## src/rtl/adder_sum_accumulator_if.sv

```systemverilog
// Stream interface for the adder-result accumulator: block control,
// upstream result handshake and downstream total handshake.
interface adder_sum_accumulator_if #(
    parameter int N     = 32,
    parameter int LEN_W = 8
);
    logic             start;
    logic [LEN_W-1:0] block_len;
    logic             abort;
    logic             in_valid;
    logic [N-1:0]     sum;
    logic             carry_out;
    logic             in_ready;
    logic             out_ready;
    logic             acc_valid;
    logic [N+LEN_W:0] acc_total;
    logic [LEN_W-1:0] acc_count;
    logic             busy;
    logic             len_err;

    modport master (
        output start, block_len, abort, in_valid, sum, carry_out, out_ready,
        input  in_ready, acc_valid, acc_total, acc_count, busy, len_err
    );

    modport slave (
        input  start, block_len, abort, in_valid, sum, carry_out, out_ready,
        output in_ready, acc_valid, acc_total, acc_count, busy, len_err
    );
endinterface

```

## src/rtl/adder_sum_accumulator.sv

```systemverilog
// Accumulates a block of {carry_out, sum} adder results and holds the
// total until the downstream consumer takes it.
module adder_sum_accumulator #(
    parameter int N     = 32,
    parameter int LEN_W = 8
) (
    input  logic clk,
    input  logic rst,
    adder_sum_accumulator_if.slave bus
);
    localparam int TOTAL_W = N + 1 + LEN_W;

    typedef enum logic [1:0] {IDLE, ACCUM, HOLD} state_t;

    state_t             state;
    logic [LEN_W-1:0]   len_q;
    logic [LEN_W-1:0]   count;
    logic [LEN_W-1:0]   count_next;
    logic [TOTAL_W-1:0] total;
    logic               len_err_q;

    assign count_next = count + LEN_W'(1);

    // Abort wins over every other request; the total is wide enough that
    // a full block of maximum results cannot overflow it.
    always_ff @(posedge clk or negedge rst) begin
        if (!rst) begin
            state     <= IDLE;
            len_q     <= '0;
            count     <= '0;
            total     <= '0;
            len_err_q <= 1'b0;
        end else begin
            len_err_q <= 1'b0;
            case (state)
                IDLE: begin
                    if (bus.start && !bus.abort) begin
                        if (bus.block_len == '0) begin
                            len_err_q <= 1'b1;
                        end else begin
                            len_q <= bus.block_len;
                            count <= '0;
                            total <= '0;
                            state <= ACCUM;
                        end
                    end
                end
                ACCUM: begin
                    if (bus.abort) begin
                        count <= '0;
                        total <= '0;
                        state <= IDLE;
                    end else if (bus.in_valid) begin
                        total <= total + TOTAL_W'({bus.carry_out, bus.sum});
                        count <= count_next;
                        if (count_next == len_q) begin
                            state <= HOLD;
                        end
                    end
                end
                HOLD: begin
                    if (bus.abort) begin
                        count <= '0;
                        total <= '0;
                        state <= IDLE;
                    end else if (bus.out_ready) begin
                        state <= IDLE;
                    end
                end
                default: state <= IDLE;
            endcase
        end
    end

    assign bus.in_ready  = (state == ACCUM);
    assign bus.acc_valid = (state == HOLD);
    assign bus.busy      = (state != IDLE);
    assign bus.acc_total = total;
    assign bus.acc_count = count;
    assign bus.len_err   = len_err_q;
endmodule

```

## src/flat_wrapper.sv

```systemverilog
// flat-port wrapper written by rule: the top's interface ports become plain ports
module adder_sum_accumulator_flat 
#(
    parameter int N     = 32,
    parameter int LEN_W = 8
)
  (clk, rst, bus_start, bus_block_len, bus_abort, bus_in_valid, bus_sum, bus_carry_out, bus_out_ready, bus_in_ready, bus_acc_valid, bus_acc_total, bus_acc_count, bus_busy, bus_len_err);
  adder_sum_accumulator_if #(.N(N), .LEN_W(LEN_W)) bus_i ();
  input  logic clk;
  input  logic rst;
  input wire logic [$bits(bus_i.start)-1:0] bus_start;
  input wire logic [$bits(bus_i.block_len)-1:0] bus_block_len;
  input wire logic [$bits(bus_i.abort)-1:0] bus_abort;
  input wire logic [$bits(bus_i.in_valid)-1:0] bus_in_valid;
  input wire logic [$bits(bus_i.sum)-1:0] bus_sum;
  input wire logic [$bits(bus_i.carry_out)-1:0] bus_carry_out;
  input wire logic [$bits(bus_i.out_ready)-1:0] bus_out_ready;
  output wire logic [$bits(bus_i.in_ready)-1:0] bus_in_ready;
  output wire logic [$bits(bus_i.acc_valid)-1:0] bus_acc_valid;
  output wire logic [$bits(bus_i.acc_total)-1:0] bus_acc_total;
  output wire logic [$bits(bus_i.acc_count)-1:0] bus_acc_count;
  output wire logic [$bits(bus_i.busy)-1:0] bus_busy;
  output wire logic [$bits(bus_i.len_err)-1:0] bus_len_err;
  assign bus_i.start = bus_start;
  assign bus_i.block_len = bus_block_len;
  assign bus_i.abort = bus_abort;
  assign bus_i.in_valid = bus_in_valid;
  assign bus_i.sum = bus_sum;
  assign bus_i.carry_out = bus_carry_out;
  assign bus_i.out_ready = bus_out_ready;
  assign bus_in_ready = bus_i.in_ready;
  assign bus_acc_valid = bus_i.acc_valid;
  assign bus_acc_total = bus_i.acc_total;
  assign bus_acc_count = bus_i.acc_count;
  assign bus_busy = bus_i.busy;
  assign bus_len_err = bus_i.len_err;
  adder_sum_accumulator #(.N(N), .LEN_W(LEN_W)) u_core (.clk(clk), .rst(rst), .bus(bus_i));
endmodule
```

## config.mk

```make
export PLATFORM = ihp-sg13g2
export DESIGN_NAME = adder_sum_accumulator_flat
export DESIGN_NICKNAME = d
export VERILOG_FILES = /design/src/rtl/adder_sum_accumulator_if.sv /design/src/rtl/adder_sum_accumulator.sv /design/src/flat_wrapper.sv
export SDC_FILE = /design/constraint.sdc
export NUM_CORES = 1
export LEC_CHECK = 0
export ABC_AREA = 1
export BUFFER_PORTS_ARGS = -buffer_cell sg13g2_buf_1
export CORE_MARGIN = 18
export CORE_UTILIZATION = 55
export DETAILED_ROUTE_END_ITERATION = 6
export PLACE_DENSITY = 0.85
export SLEW_MARGIN = 20
export SYNTH_ARGS = -nofsm -noshare
export SYNTH_HDL_FRONTEND = slang
export SYNTH_SLANG_ARGS = --single-unit
export TNS_END_PERCENT = 100
```

## constraint.sdc

```tcl
create_clock -name clk -period 3.12 [get_ports clk]
set_input_delay 0.156 -clock clk [delete_from_list [all_inputs] [get_ports clk]]
set_output_delay 0.156 -clock clk [all_outputs]
set_load 0.05 [all_outputs]
```

==> flow_summary.json <==
{
  "outcome": "finished with violations",
  "violations": "max-fanout violations",
  "syn_nets": 689,
  "clock.fmax_ghz": 0.424,
  "finalSetupViolCount": 0,
  "yosysWarningCount": 1,
  "antenna_cells": 0,
  "die-area_sq_um": 23800,
  "critPathLaunchType": "register",
  "synthFlopType": "dfrbpq_1",
  "post-synth-top-count-cell": "inv_1",
  "row_count": 31,
  "ant_nets": 0,
  "hold-worst-slack_ns": 0.0356,
  "crit_path_max_incr_delay_ns": 0.22,
  "grt_pass1_vias": 4318,
  "final_hold_viol_count": 0,
  "cts.path.max_buffers": 2,
  "leakagePower_nw": 338,
  "synth.cell_area_sq_um": 7670,
  "dp_hpwl_mm": 13.1,
  "critPathSlowestCell": "dfrbpq_1",
  "crit_required_ns": 3.33,
  "dr.first_iter.drc_count": 351,
  "crit_path_frequent_cell": "nand2_1",
  "viasPerCell": 5.70,
  "cp-end-kind": "register",
  "clkSinkCount": 60,
  "crit_type": "register to register",
  "metal2_length_mm": 8.37,
  "ys_ff_latch": 60,
  "synth_cell_types": 28,
  "cts_resized": 0,
  "routed.top_layer": "Metal5",
  "io_buffers": 99,
  "dr_wl_metal3_mm": 7.15,
  "nWellTaps": 0,
  "synth_common_cells": "inv_1 (117), nand2_1 (104), nor2_1 (88)",
  "powerDensity_nw_per_um2": 378,
  "path_clk_slew_ns": 0.03,
  "critical_path.top_delay_family": "simple AND/OR/NAND/NOR gates",
  "syn_inst": 642,
  "drv_cap": 0,
  "ys_seq_area_frac": 0.383,
  "synth_largest_area_cell": "dfrbpq_1",
  "die_height_um": 154,
  "slew_headroom": 0.897,
  "ios": 100,
  "arrival_ns": 2.57,
  "start_util": 0.557,
  "cts_tree": "built",
  "wire_per_inst_um": 20.9,
  "dr.pass1.iters": 4,
  "grt_max_degree": 17,
  "final_core_util": 0.655,
  "post-route-period-util": 0.756,
  "fin_worst_skew_ns": 0.0159,
  "gpl.final_weighted_congestion": 0.521,
  "numCtsBuffers": 17,
  "rsz0062_at_grt": "false",
  "cts_root_buf": "buf_4",
  "htree_levels": 4,
  "synth_top_area_share": 0.383,
  "drv_fanout": 1,
  "synth_area_leaders": "dfrbpq_1 (38%), nand2_1 (9.8%), nor2_1 (8.3%)",
  "grt_usage": 0.0963,
  "worst_pin_slew_ns": 0.259,
  "drcViolationCount": 0,
  "cp.buffers_inverters": 1,
  "setup_tns_ns": 0,
  "grt_pass1_wl_mm": 26.2,
  "drive_gt1_frac": 0.0677,
  "clkLatencyLatePin_ns": 0.34,
  "ir_worst_vdd_uv": 7620,
  "antenna_found_initial": 0,
  "wl_metal4_um": 846,
  "die_x_um": 154,
  "avgSynthCellArea_sq_um": 12.0,
  "area_growth_pct": 17.7,
  "fin_crit_ns": 2.36,
  "wl_mm": 16.4,
  "coreArea_sq_um": 13800,
  "grt_overflow_total": 0,
  "nets": 828,
  "hold_class": "input pin to register",
  "cp_max_fo": 4,
  "vias": 4463,
  "drv_slew": 0,
  "postCtsSetupRepairBufs": 0
}
==> sequential cells by signal, summed over array words and instances, names as in the netlist <==
register              count
u_core.len_q              8
u_core.bus.acc_total     41
u_core.state              2
u_core.bus.len_err        1
u_core.bus.acc_count      8
==> power by group <==
part	internal (W)	total, W	switching (W)
sequential	0.00136	0.00148	0.000129
clock	0.000389	0.000613	0.000224
combinational	0.000369	0.00132	0.000949
==> timing repair <==
| item | CTS | global route |
|---|---|---|
| hold buffers | 8 | 0 |
| endpoints found under the hold margin | 8 | 0 |
| endpoints found under the setup margin | 0 | 0 |
==> cell usage in the layout, fill, tap and decap left out, drive strengths merged, types with 10 or more instances in the layout <==
master	Yosys	layout
nor2	90	90
nand3	27	27
o21ai	68	68
xnor2	10	10
a21oi	69	69
buf	10	139
nand2b	10	10
dfrbpq	60	60
nand2	130	130
inv	121	125
==> final cells by class <==
class	instances	area [sq um]
Fill cell	752	4750
Multi-Input combinational cell	451	3990
Sequential cell	60	2940
Timing Repair Buffer	130	1020
Inverter	121	673
Clock buffer	17	392
Clock inverter	4	21.8
==> cells by family (layout without fill, tap and decap cells) <==
group | Yosys count | after routing | synth area share
AND/OR/NAND/NOR | 282 | 282 | 0.299
buffers and inverters | 131 | 272 | 0.0972
AO/OA/AOI/OAI | 150 | 150 | 0.185
XOR/XNOR | 19 | 19 | 0.0359
flip-flops | 60 | 60 | 0.383
==> per-stage QoR <==
stage                     area [sq um]  setup WS, ns  cells  power, W
after floorplan                   7670         0.899    642   0.00245
after global placement            8490         0.918    754   0.00276
after detailed placement          8490         0.814    754   0.00280
after CTS                         9030         0.810    783   0.00343
after global routing              9030         0.505    783   0.00364
final                             9030         0.762    783   0.00342
==> layer usage <==
| layer | vias to the layer above | GRT usage |
|---|---|---|
| Metal5 | - | 0 |
| Metal4 | 4 | 0.00194 |
| Metal3 | 150 | 0.149 |
| Metal2 | 1961 | 0.247 |
| Metal1 | 2348 | - |
==> tightest hold or removal path: stages <==
cell and delay, ns:
buf_1 0.07, a21oi_1 0.08, a21oi_1 0.03
==> final timing paths <==
check | startpoint | slack [ns] | to | depth (start not counted)
setup / recovery | u_core.bus.acc_total[1] | 0.76 | u_core.bus.acc_total[30] | 31
hold / removal | bus_sum[0] | 0.04 | u_core.bus.acc_total[0] | 3
setup reg to reg | u_core.bus.acc_total[1] | 0.76 | u_core.bus.acc_total[30] | 31
hold reg to reg | u_core.bus.acc_total[0] | 0.31 | u_core.bus.acc_total[0] | 2
max in group asynchronous | rst | 2.24 | u_core.bus.acc_total[2] | 4
min in group asynchronous | rst | 0.18 | u_core.bus.len_err | 1
Power figures use the tool's default switching activity.
